==> src/rtl/alu_rr_arbiter.sv <==
// Shares one N-bit ALU between two valid/ready requesters, one operation in flight.
// Arbitration is round-robin unless ALU_ARB_FIXED_PRIO_EN is defined (port 0 wins ties).

module alu_rr_arbiter_alu #(
  parameter int unsigned N = 32
) (
  input  logic [N-1:0] a,
  input  logic [N-1:0] b,
  input  logic [3:0]   sel,
  output logic [N-1:0] alu_output,
  output logic         zero_flag,
  output logic         carry_out
);

  localparam logic [3:0] OP_AND = 4'b0000;
  localparam logic [3:0] OP_OR  = 4'b0001;
  localparam logic [3:0] OP_ADD = 4'b0010;
  localparam logic [3:0] OP_SUB = 4'b0110;

  logic [N:0] sum_add;
  logic [N:0] sum_sub;

  always_comb begin
    sum_add = {1'b0, a} + {1'b0, b};
    sum_sub = {1'b0, a} + {1'b0, ~b} + (N+1)'(1);
    // Carry reports the A+B adder for every op except subtract (carry=1 means no borrow).
    carry_out  = sum_add[N];
    alu_output = '0;
    case (sel)
      OP_ADD: alu_output = sum_add[N-1:0];
      OP_SUB: begin
        alu_output = sum_sub[N-1:0];
        carry_out  = sum_sub[N];
      end
      OP_AND:  alu_output = a & b;
      OP_OR:   alu_output = a | b;
      default: alu_output = '0;
    endcase
    zero_flag = (alu_output == '0);
  end

endmodule

module alu_rr_arbiter #(
  parameter int unsigned N = 32
) (
  input  logic         clk,
  input  logic         rst_n,
  input  logic [1:0]   req_valid,
  output logic [1:0]   req_ready,
  input  logic [N-1:0] req_a0,
  input  logic [N-1:0] req_a1,
  input  logic [N-1:0] req_b0,
  input  logic [N-1:0] req_b1,
  input  logic [3:0]   req_sel0,
  input  logic [3:0]   req_sel1,
  output logic [1:0]   rsp_valid,
  input  logic [1:0]   rsp_ready,
  output logic [N-1:0] rsp_result,
  output logic         rsp_zero,
  output logic         rsp_carry
);

  typedef enum logic [1:0] {
    ST_IDLE = 2'd0,
    ST_EXEC = 2'd1,
    ST_RESP = 2'd2
  } state_e;

  state_e       state_q, state_d;
  logic         last_grant_q, last_grant_d;
  logic         owner_q, owner_d;
  logic [N-1:0] a_q, a_d;
  logic [N-1:0] b_q, b_d;
  logic [3:0]   sel_q, sel_d;
  logic [1:0]   rsp_valid_q, rsp_valid_d;
  logic [N-1:0] rsp_result_q, rsp_result_d;
  logic         rsp_zero_q, rsp_zero_d;
  logic         rsp_carry_q, rsp_carry_d;

  logic         grant;
  logic [N-1:0] alu_output;
  logic         alu_zero;
  logic         alu_carry;

  // The ALU only ever sees the latched operands, so requesters may change inputs after acceptance.
  alu_rr_arbiter_alu #(.N(N)) u_alu (
    .a          (a_q),
    .b          (b_q),
    .sel        (sel_q),
    .alu_output (alu_output),
    .zero_flag  (alu_zero),
    .carry_out  (alu_carry)
  );

  // NOTE: every signal assigned in an always_comb gets a default first, so no latch is inferred.
  always_comb begin
    grant = 1'b0;
    if (req_valid == 2'b11) begin
`ifdef ALU_ARB_FIXED_PRIO_EN
      grant = 1'b0;
`else
      grant = ~last_grant_q;
`endif
    end else if (req_valid[1]) begin
      grant = 1'b1;
    end
  end

  always_comb begin
    req_ready = 2'b00;
    if (rst_n && (state_q == ST_IDLE) && (req_valid != 2'b00)) begin
      req_ready[grant] = 1'b1;
    end
  end

  always_comb begin
    state_d      = state_q;
    last_grant_d = last_grant_q;
    owner_d      = owner_q;
    a_d          = a_q;
    b_d          = b_q;
    sel_d        = sel_q;
    rsp_valid_d  = rsp_valid_q;
    rsp_result_d = rsp_result_q;
    rsp_zero_d   = rsp_zero_q;
    rsp_carry_d  = rsp_carry_q;
    case (state_q)
      ST_IDLE: begin
        if (req_valid != 2'b00) begin
          owner_d      = grant;
          last_grant_d = grant;
          a_d          = grant ? req_a1   : req_a0;
          b_d          = grant ? req_b1   : req_b0;
          sel_d        = grant ? req_sel1 : req_sel0;
          state_d      = ST_EXEC;
        end
      end
      ST_EXEC: begin
        rsp_result_d = alu_output;
        rsp_zero_d   = alu_zero;
        rsp_carry_d  = alu_carry;
        rsp_valid_d  = owner_q ? 2'b10 : 2'b01;
        state_d      = ST_RESP;
      end
      ST_RESP: begin
        if (rsp_ready[owner_q]) begin
          rsp_valid_d = 2'b00;
          state_d     = ST_IDLE;
        end
      end
      default: begin
        rsp_valid_d = 2'b00;
        state_d     = ST_IDLE;
      end
    endcase
  end

  // NOTE: sequential state uses non-blocking assignments only, so every flop samples pre-edge values.
  always_ff @(posedge clk) begin
    if (!rst_n) begin
      // NOTE: the operand registers are plain flops, not a RAM, so they can and do take a reset value.
      state_q      <= ST_IDLE;
      last_grant_q <= 1'b1;
      owner_q      <= 1'b0;
      a_q          <= '0;
      b_q          <= '0;
      sel_q        <= '0;
      rsp_valid_q  <= 2'b00;
      rsp_result_q <= '0;
      rsp_zero_q   <= 1'b0;
      rsp_carry_q  <= 1'b0;
    end else begin
      state_q      <= state_d;
      last_grant_q <= last_grant_d;
      owner_q      <= owner_d;
      a_q          <= a_d;
      b_q          <= b_d;
      sel_q        <= sel_d;
      rsp_valid_q  <= rsp_valid_d;
      rsp_result_q <= rsp_result_d;
      rsp_zero_q   <= rsp_zero_d;
      rsp_carry_q  <= rsp_carry_d;
    end
  end

  assign rsp_valid  = rsp_valid_q;
  assign rsp_result = rsp_result_q;
  assign rsp_zero   = rsp_zero_q;
  assign rsp_carry  = rsp_carry_q;

  a_rsp_valid_onehot : assert property (@(posedge clk) disable iff (!rst_n) rsp_valid_q != 2'b11);

endmodule

==> config.mk <==
export PLATFORM = ihp-sg13g2
export DESIGN_NAME = alu_rr_arbiter
export DESIGN_NICKNAME = d
export VERILOG_FILES = /design/src/rtl/alu_rr_arbiter.sv
export SDC_FILE = /design/constraint.sdc
export NUM_CORES = 1
export LEC_CHECK = 0
export ABC_CLOCK_PERIOD_IN_PS = 3500
export BUFFER_PORTS_ARGS = -buffer_cell sg13g2_buf_2
export CAP_MARGIN = 40
export CORE_MARGIN = 22
export CORE_UTILIZATION = 60
export CTS_BUF_LIST = sg13g2_buf_4
export DETAILED_ROUTE_END_ITERATION = 6
export PLACE_DENSITY = 0.83
export REMOVE_ABC_BUFFERS = 1
export SYNTH_ARGS = -nofsm -noshare
export SYNTH_HDL_FRONTEND = slang
export SYNTH_SLANG_ARGS = --single-unit
==> constraint.sdc <==
create_clock -name clk -period 3.5 [get_ports clk]
set_input_delay 0.7 -clock clk [delete_from_list [all_inputs] [get_ports clk]]
set_output_delay 0.7 -clock clk [all_outputs]
set_load 0.02 [all_outputs]
==> impl_metrics.py, run 1 <==
metrics = {
    "sta": {
        "hold_violations": 0,
        "report.final.slew_viol_count": 0,
        "setup_viol": 0,
        "clock_skew_ns": 0.0179,
        "post-route-min-period_ns": 3.16,
        "fmax_ghz": 0.316,
        "rsz0062_at_grt": "false",
        "worst_pin_slew_ns": 0.481,
        "drv_fanout": 1,
        "max-slew-margin-rel_pct": 80.8,
        "fin_crit_sh_pct": 90.4,
        "layout_setup_ws_ns": 0.336,
    },
    "place": {
        "io_buffers": 179,
        "dpl.hpwl_um": 38900,
        "post-place-ws_ns": 0.443,
        "gp_congestion": 0.541,
    },
    "yosys": {
        "ys_types": 35,
        "synthFlopType": "dfrbpq_1",
        "synth_area_per_cell_um2": 11.8,
        "yosys-top-cells-count": "209 x nor2_1, 195 x a21oi_1, 149 x nand2_1, 149 x o21ai_1, 129 x buf_1",
        "synth.most_common_cell": "nor2_1",
        "syn_area_um2": 18900,
        "yosysSeqAreaShare_pct": 28.0,
        "yosysTopAreaCell": "dfrbpq_1",
        "synth_top_area_share_pct": 28.0,
        "ys_ff_latch": 108,
        "syn_inst": 1597,
        "yosysWarnings": 1,
        "synth_area_leaders": "dfrbpq_1 28%, a21oi_1 9.4%, nor2_1 8.0%",
    },
    "clock_tree": {
        "numCtsBuffers": 17,
        "tritoncts": "done",
        "clock_latency_ns": 0.32,
        "ctsResizeCount": 0,
        "cts_buffer_depth": 2,
        "path_clk_slew_ns": 0.07,
        "numClockSinks": 108,
        "cts_setup_buffers": 0,
        "cts_htree_levels": 4,
        "cts_root_buffer": "buf_4",
        "ctsHoldBuffers": 0,
    },
    "setup_path": {
        "cp.arrival_ns": 3.36,
        "path_class": "reg2reg",
        "worst_r2r_endpoint": "rsp_zero$_SDFFE_PN0P_",
        "rr_worst_depth": 15,
        "crit_chain": "xor2_1 -> nand4_1 -> nor4_2 -> nand4_1 -> and4_2 -> a21oi_2 -> buf_1 -> a21o_1 -> nor3_1 -> or4_1 -> nor4_2 -> nand4_1 -> nor4_2 -> nand4_1 -> o21ai_1",
        "regToRegSetupSlack_ns": 0.34,
        "reg2reg_from": "b_q[12]$_SDFFE_PN0P_",
        "cp-start-kind": "register",
        "path_max_fanout": 8,
        "crit_slowest_cell": "xor2_1",
        "cpMostUsedCell": "nand4_1",
        "worstPathRequired_ns": 3.70,
        "crit_family": "simple AND/OR/NAND/NOR gates",
        "critPathMaxStageDelay_ns": 0.36,
        "worst-path-buf-inv": 1,
        "crit_path_end_kind": "register",
    },
    "floorplanning": {
        "die_w_um": 222,
        "placement_rows": 46,
        "io_pins": 180,
        "initial_utilization_pct": 61.4,
        "die_area_um2": 49100,
        "core_um2": 30800,
        "chipHeight_um": 222,
        "taps": 0,
    },
    "layout": {
        "utilization_pct": 69.2,
        "nNetsFinal": 2022,
        "fill_cells": 1681,
        "area_growth_pct": 12.7,
        "final-seq-area_um2": 5290,
        "drive_gt1_share_pct": 11.0,
        "multi_input_area_um2": 12000,
        "diodes": 0,
    },
    "power_and_ir_drop": {
        "ir_worst_vdd_mv": 4.01,
        "pwr_density_cell_nw_per_um2": 170,
        "p_leak_uw": 0.671,
    },
    "global_route": {
        "grt_first_pass_wirelength_um": 73500,
        "grt_max_degree": 17,
        "grt-ovfl-total": 0,
        "grt_pass1_vias": 11400,
        "grt_use_total_pct": 12.7,
        "antenna_found_initial": 0,
    },
    "detailed_routing": {
        "drt_pass1_iterations": 5,
        "drtIter0Drc": 748,
        "drc": 0,
        "num_vias": 12000,
        "wl_per_cell_um": 25.3,
        "ant_nets": 0,
        "routed_wl_um": 47600,
        "routed_via_density": 6.37,
    },
    "min_path": {
        "min_path_type": "reg2reg",
        "hold_start": "rsp_result[28]$_SDFFE_PN0P_",
        "worstHoldEndpoint": "rsp_result[28]$_SDFFE_PN0P_",
        "min_path_cells": 2,
    },
    "run_status": {
        "violations": "max-fanout violations",
        "status": "finished, violations left",
    },
    "run": {
        "drv_cap": 0,
    },
}
how the worst max path moves through the flow:
stage,slack [ns],to,start,depth (start not counted)
after floorplan,-1.31,req_ready[0],req_valid[0],2
after global placement,0.55,rsp_zero$_SDFFE_PN0P_,b_q[12]$_SDFFE_PN0P_,15
after detailed placement,0.44,rsp_zero$_SDFFE_PN0P_,b_q[12]$_SDFFE_PN0P_,15
after CTS,0.40,rsp_zero$_SDFFE_PN0P_,b_q[12]$_SDFFE_PN0P_,15
after global routing,0.12,rsp_zero$_SDFFE_PN0P_,b_q[12]$_SDFFE_PN0P_,15
final,0.34,rsp_zero$_SDFFE_PN0P_,b_q[12]$_SDFFE_PN0P_,15
stage by stage:
stage | power, µW | area [µm²] | setup TNS, ns | cells | hold slack (ns)
2_1_floorplan | 2810 | 18400 | -49.01 | 1549 | 0.293
3_3_place_gp | 3110 | 21000 | 0 | 1861 | 0.288
3_5_place_dp | 3140 | 21000 | 0 | 1861 | 0.298
4_1_cts | 3610 | 21300 | 0 | 1882 | 0.312
5_1_grt | 3810 | 21300 | 0 | 1882 | 0.325
6_report | 3630 | 21300 | 0 | 1882 | 0.310
cells by family after synthesis:
| group | count (synthesis) | share of synthesized area (%) |
|---|---|---|
| multiplexers | 40 | 3.84 |
| buffers and inverters | 216 | 8.34 |
| AND/OR/NAND/NOR | 762 | 34.4 |
| AO/OA/AOI/OAI | 425 | 21.9 |
| XOR/XNOR | 45 | 3.45 |
| other | 1 | 0.0384 |
| flip-flops | 108 | 28.0 |
area by class of cell:
| type | instances | share of cell area (%) |
|---|---|---|
| Multi-Input combinational cell | 1272 | 56.5 |
| Sequential cell | 108 | 24.8 |
| Timing Repair Buffer | 312 | 12.2 |
| Tie cell | 108 | 3.68 |
| Inverter | 61 | 1.56 |
| Clock buffer | 17 | 1.16 |
| Clock inverter | 4 | 0.102 |
power breakdown:
part / internal, µW / switching [µW]
sequential: 1800 / 84.2
combinational: 483 / 785
clock: 182 / 291
total: 2470 / 1160
sequential cells by signal, summed over array words and instances, names as in the netlist:
signal / flops
rsp_carry: 1
last_grant_q: 1
sel_q: 4
a_q: 32
rsp_valid: 2
state_q: 2
b_q: 32
rsp_result: 32
owner_q: 1
rsp_zero: 1
cell usage in the layout, fill, tap and decap left out, types with 25 or more instances in the layout:
master and instances:
buf_2 181, nor3_1 87, a221oi_1 25, dfrbpq_1 108
nand4_1 28, mux2_1 40, a21oi_1 195, buf_1 130
o21ai_1 149, inv_1 65, nand2_1 149, nand2b_1 84
nand3_1 45, nor2_1 209, a22oi_1 29, and2_1 61
nor2b_1 35, tiehi 108
worst register-to-register path: stages, from the launching register on:
cell and delay (ns):
dfrbpq_1 0.27, xor2_1 0.36, nand4_1 0.34, nor4_2 0.19
nand4_1 0.18, and4_2 0.17, a21oi_2 0.14, buf_1 0.21
a21o_1 0.17, nor3_1 0.05, or4_1 0.20, nor4_2 0.15
nand4_1 0.16, nor4_2 0.18, nand4_1 0.15, o21ai_1 0.11
layer usage:
layer   wire [µm]  part of all wire [%]  track usage, %  vias to the layer above
Metal2      22900                    48            31.0                     5369
Metal1          -                     -               -                     5969
Metal5        273                  0.57          0.0500                        -
Metal3      20700                    44            20.0                      620
Metal4       3720                   7.8            1.01                       29
No activity file was read; power rests on OpenSTA's default activity.
==> run 2: changes to the inputs <==
- ABC_CLOCK_PERIOD_IN_PS: 3500 -> 2900
- CORE_UTILIZATION: 60 -> 55
- PLACE_DENSITY: 0.83 -> 0.8
- clock period: 3.5 -> 2.9 ns (I/O delays scaled with it)
==> impl_metrics.py, run 2 (same netlist as run 1, synthesis figures left out) <==
metrics = {
    "min_path": {
        "hold_start": "rsp_result[22]$_SDFFE_PN0P_",
        "worstHoldEndpoint": "rsp_result[22]$_SDFFE_PN0P_",
        "min_path_type": "reg2reg",
        "min_path_cells": 2,
    },
    "sta": {
        "whs_ns": 0.311,
        "fin_crit_sh_pct": 95.2,
        "hold_violations": 0,
        "fmax_ghz": 0.362,
        "setup_tns_ns": 0,
        "setup_viol": 0,
        "clock_skew_ns": 0.0169,
        "drv_fanout": 1,
        "post-route-min-period_ns": 2.76,
        "worst_pin_slew_ns": 0.557,
        "max-slew-margin-rel_pct": 77.8,
        "report.final.slew_viol_count": 0,
    },
    "clock_tree": {
        "cts_htree_levels": 4,
        "cts_buffer_depth": 2,
        "numClockSinks": 108,
        "numCtsBuffers": 17,
        "path_clk_slew_ns": 0.05,
        "cts_root_buffer": "buf_4",
        "clock_latency_ns": 0.33,
        "ctsHoldBuffers": 0,
        "tritoncts": "done",
    },
    "setup_path": {
        "path_class": "reg2reg",
        "path_max_fanout": 6,
        "crit_slowest_cell": "a221oi_1",
        "crit_path_end_kind": "register",
        "crit_chain": "xor2_1 -> nor2_1 -> and4_1 -> a22oi_1 -> o21ai_1 -> buf_2 -> nand2_1 -> a221oi_1 -> nor3_1 -> nor3_1 -> xor2_1 -> a221oi_1 -> inv_1 -> or3_1 -> o21ai_1",
        "reg2reg_from": "a_q[8]$_SDFFE_PN0P_",
        "regToRegSetupSlack_ns": 0.14,
        "worst_r2r_endpoint": "rsp_zero$_SDFFE_PN0P_",
        "cp-start-kind": "register",
        "worstPathRequired_ns": 3.09,
        "cp.arrival_ns": 2.96,
        "critPathMaxStageDelay_ns": 0.37,
        "rr_worst_depth": 15,
    },
    "layout": {
        "layout_commonest_cell": "nor2_1",
        "area_growth_pct": 14.2,
        "stdcell_count": 1916,
        "diodes": 0,
        "nNetsFinal": 2056,
        "drive_gt1_share_pct": 11.3,
        "utilization_pct": 64.2,
        "final_cell_mix": "209 x nor2_1, 195 x a21oi_1, 187 x buf_2",
    },
    "floorplanning": {
        "io_pins": 180,
        "die_area_um2": 52600,
        "taps": 0,
        "initial_utilization_pct": 56.2,
        "chipHeight_um": 229,
        "placement_rows": 48,
        "die_w_um": 229,
        "core_um2": 33600,
    },
    "detailed_routing": {
        "ant_nets": 0,
        "num_vias": 12000,
        "routed_wl_um": 48600,
        "drc": 0,
        "drtIter0Drc": 874,
        "wl_per_cell_um": 25.3,
        "routed_via_density": 6.28,
        "drt_pass1_iterations": 5,
    },
    "run": {
        "drv_cap": 0,
    },
    "global_route": {
        "grt_pass1_vias": 11300,
        "grt_use_total_pct": 12.0,
        "grt_first_pass_wirelength_um": 73800,
        "antenna_found_initial": 0,
        "grt_max_degree": 17,
        "grt-ovfl-total": 0,
    },
    "power_and_ir_drop": {
        "totalPowerFinal_uw": 4420,
        "p_leak_uw": 0.818,
        "pwr_density_cell_nw_per_um2": 205,
        "ir_worst_vdd_mv": 3.87,
    },
    "place": {
        "gp_congestion": 0.551,
        "dpl.cell_count": 1873,
        "io_buffers": 179,
        "dpl.hpwl_um": 39400,
    },
    "run_status": {
        "violations": "max-fanout violations",
        "status": "finished, violations left",
    },
}
==> run 2: cell count changes in the layout (fill, tap and decap cells not counted), sizes merged <==
cell	change
buf	+34
==> run 2: layout make-up <==
type,instances,area (µm²)
Clock buffer,17,247
Clock inverter,4,21.8
Fill cell,1955,12000
Inverter,61,332
Multi-Input combinational cell,1272,12000
Sequential cell,108,5290
Tie cell,108,784
Timing Repair Buffer,346,2870
==> run 2: metrics by stage <==
stage	worst slack (ns)	area (µm²)
3_3_place_gp	0.127	21100
6_report	0.138	21600
2_1_floorplan	-1.67	18400
4_1_cts	0.0794	21400
5_1_grt	-0.0365	21600
3_5_place_dp	0.0923	21100
==> run 2: metal layers <==
metal	global-route usage (%)	up-vias	part of all wire [%]	wire, µm
Metal5	0.0467	-	0.58	284
Metal1	-	6050	-	-
Metal4	0.102	31	6.7	3240
Metal3	19.4	610	45	21800
Metal2	29.6	5342	48	23300
==> run 2: what timing repair did <==
action | 4_1_cts | 5_1_grt
gates resized for setup | 0 | 1
setup buffers | 0 | 22
setup endpoints to repair | 0 | 1
==> run 2: report_power, final <==
part           internal, µW  switching (µW)  total, µW
logic                   608             953       1560
clock network           219             354        574
registers              2170             108       2280
==> run 2: worst max path at each step <==
stage	start	endpoint	slack, ns	cells past startpoint
2_1_floorplan	req_valid[0]	req_ready[0]	-1.67	2
3_3_place_gp	b_q[16]$_SDFFE_PN0P_	rsp_zero$_SDFFE_PN0P_	0.13	14
3_5_place_dp	b_q[16]$_SDFFE_PN0P_	rsp_zero$_SDFFE_PN0P_	0.09	14
4_1_cts	b_q[16]$_SDFFE_PN0P_	rsp_zero$_SDFFE_PN0P_	0.08	14
5_1_grt	a_q[8]$_SDFFE_PN0P_	rsp_zero$_SDFFE_PN0P_	-0.04	15
6_report	a_q[8]$_SDFFE_PN0P_	rsp_zero$_SDFFE_PN0P_	0.14	15
==> run 2: critical path: cells and delay by family (launching register included) <==
| kind | cells | cell delay, ns |
|---|---|---|
| AOI/OAI and AO/OA | 5 | 0.98 |
| xor gates and xnor gates | 2 | 0.32 |
| buffers and inverters | 2 | 0.18 |
| DFF | 1 | 0.26 |
| and+or+nand+nor | 6 | 0.91 |
==> run 3: changes to the inputs <==
- CORE_MARGIN: 22 -> 30
==> impl_metrics.py, run 3 (same netlist as run 1, synthesis figures left out) <==
metrics = {
    "run_status": {
        "status": "finished, violations left",
        "violations": "max-fanout violations",
    },
    "global_route": {
        "grt-ovfl-total": 0,
        "grt_pass1_vias": 11400,
        "grt_max_degree": 17,
        "grt_first_pass_wirelength_um": 76200,
        "antenna_found_initial": 0,
        "grt_use_total_pct": 10.6,
    },
    "setup_path": {
        "rr_worst_depth": 16,
        "cp-start-kind": "register",
        "path_class": "reg2reg",
        "worst-path-buf-inv": 2,
        "cp.arrival_ns": 2.93,
        "path_max_fanout": 8,
        "critPathMaxStageDelay_ns": 0.28,
        "crit_family": "simple AND/OR/NAND/NOR gates",
        "worst-path-stages": 16,
        "crit_path_end_kind": "register",
        "crit_chain": "buf_2 -> and2_2 -> o21ai_1 -> nand4_1 -> a22oi_1 -> and4_2 -> a21oi_2 -> buf_4 -> o21ai_1 -> mux2_1 -> o21ai_1 -> nand4_1 -> nand3b_1 -> nor4_2 -> nand4_1 -> o21ai_1",
        "crit_slowest_cell": "nand4_1",
        "cpMostUsedCell": "o21ai_1",
        "worstPathRequired_ns": 3.08,
    },
    "floorplanning": {
        "core_um2": 33500,
        "die_w_um": 245,
        "die_area_um2": 60200,
        "io_pins": 180,
        "placement_rows": 48,
        "initial_utilization_pct": 56.4,
        "chipHeight_um": 245,
        "taps": 0,
    },
    "clock_tree": {
        "cts_root_buffer": "buf_4",
        "clock_latency_ns": 0.33,
        "numClockSinks": 108,
        "ctsHoldBuffers": 0,
        "numCtsBuffers": 17,
        "cts_htree_levels": 4,
        "cts_buffer_depth": 2,
        "path_clk_slew_ns": 0.06,
        "tritoncts": "done",
    },
    "power_and_ir_drop": {
        "p_int_uw": 3010,
        "pwr_density_cell_nw_per_um2": 204,
        "ir_worst_vdd_mv": 4.93,
        "p_clk_share_pct": 12.8,
        "swShare_pct": 31.9,
        "p_leak_uw": 0.811,
        "power_switching_uw": 1410,
        "pwr-share-comb_pct": 35.5,
        "seqPwrFrac_pct": 51.7,
    },
    "layout": {
        "final_cell_mix": "209 x nor2_1, 194 x a21oi_1, 190 x buf_2",
        "final_area_um2": 21700,
        "layout_commonest_cell": "nor2_1",
        "drive_gt1_share_pct": 11.8,
        "diodes": 0,
        "area_growth_pct": 14.6,
        "nNetsFinal": 2061,
        "utilization_pct": 64.6,
        "stdcell_count": 1921,
    },
    "detailed_routing": {
        "routed_wl_um": 50700,
        "route.metal3.wl_um": 22400,
        "wl_per_cell_um": 26.4,
        "wl_metal2_um": 23900,
        "drtIter0Drc": 787,
        "ant_nets": 0,
        "drc": 0,
        "num_vias": 12100,
        "route.metal4.wl_um": 4190,
        "routed_via_density": 6.32,
        "drt_pass1_iterations": 5,
    },
    "sta": {
        "fmax_ghz": 0.364,
        "layout_setup_ws_ns": 0.153,
        "hold_violations": 0,
        "report.final.slew_viol_count": 0,
        "post-route-min-period_ns": 2.75,
        "worst_pin_slew_ns": 0.421,
        "drv_fanout": 1,
        "max-slew-margin-rel_pct": 83.2,
        "clock_skew_ns": 0.0233,
        "setup_tns_ns": 0,
        "setup_viol": 0,
        "fin_crit_sh_pct": 94.7,
    },
    "place": {
        "io_buffers": 179,
        "dpl.cell_count": 1879,
        "gp_congestion": 0.592,
        "post-place-ws_ns": 0.119,
        "dpl.hpwl_um": 41300,
        "dpl_cell_area_um2": 21200,
    },
    "min_path": {
        "min_path_type": "reg2reg",
        "min_path_cells": 2,
    },
    "run": {
        "drv_cap": 0,
    },
}
[run 3: worst paths after layout]
check                              startpoint                          end  slack (ns)
setup / recovery          b_q[9]$_SDFFE_PN0P_        rsp_zero$_SDFFE_PN0P_        0.15
hold / removal    rsp_result[12]$_SDFFE_PN0P_  rsp_result[12]$_SDFFE_PN0P_        0.32
setup reg to reg          b_q[9]$_SDFFE_PN0P_        rsp_zero$_SDFFE_PN0P_        0.15
hold reg to reg   rsp_result[12]$_SDFFE_PN0P_  rsp_result[12]$_SDFFE_PN0P_        0.32
[run 3: final cells by class]
class                      count  area, µm²
inverter                      61        332
clock inverter                 4       21.8
fill                        1927      11900
multi-input combinational   1272      12100
sequential                   108       5290
timing repair buffer         351       2940
clock buffer                  17        247
tie                          108        784
[run 3: tightest hold or removal path: cells and delay by family (launching register included)]
kind	cells	cell delay, ns
flip-flops	1	0.19
AND/OR/NAND/NOR	1	0.03
AO/OA/AOI/OAI	1	0.07
[run 3: per-stage QoR]
step                power (µW)  hold slack, ns
detailed placement        3820           0.299
CTS                       4370           0.318
global placement          3780           0.286
global route              4640           0.335
floorplan                 3390           0.293
finish                    4420           0.316
[run 3: power by group through the flow]
| stage | Combinational [µW] | Sequential (µW) | Clock, µW |
|---|---|---|---|
| after detailed placement | 1500 | 2310 | 0 |
| after CTS | 1510 | 2280 | 582 |
| after floorplan | 1050 | 2340 | 0 |
| after global placement | 1480 | 2310 | 0 |
| after global routing | 1720 | 2300 | 629 |
| final | 1570 | 2280 | 566 |
[run 3: timing repair]
item / in CTS / in global routing
setup endpoints to repair: 0 / 1
setup buffers: 0 / 21
gates resized for setup: 0 / 11
[run 3: metal layers]
metal / vias up / global-route usage [%] / share of wire, %
Metal4: 36 / 0.722 / 8.3
Metal3: 626 / 17.3 / 44
Metal2: 5425 / 25.4 / 47
Metal1: 6051 / - / -
Metal5: - / 0 / 0.44
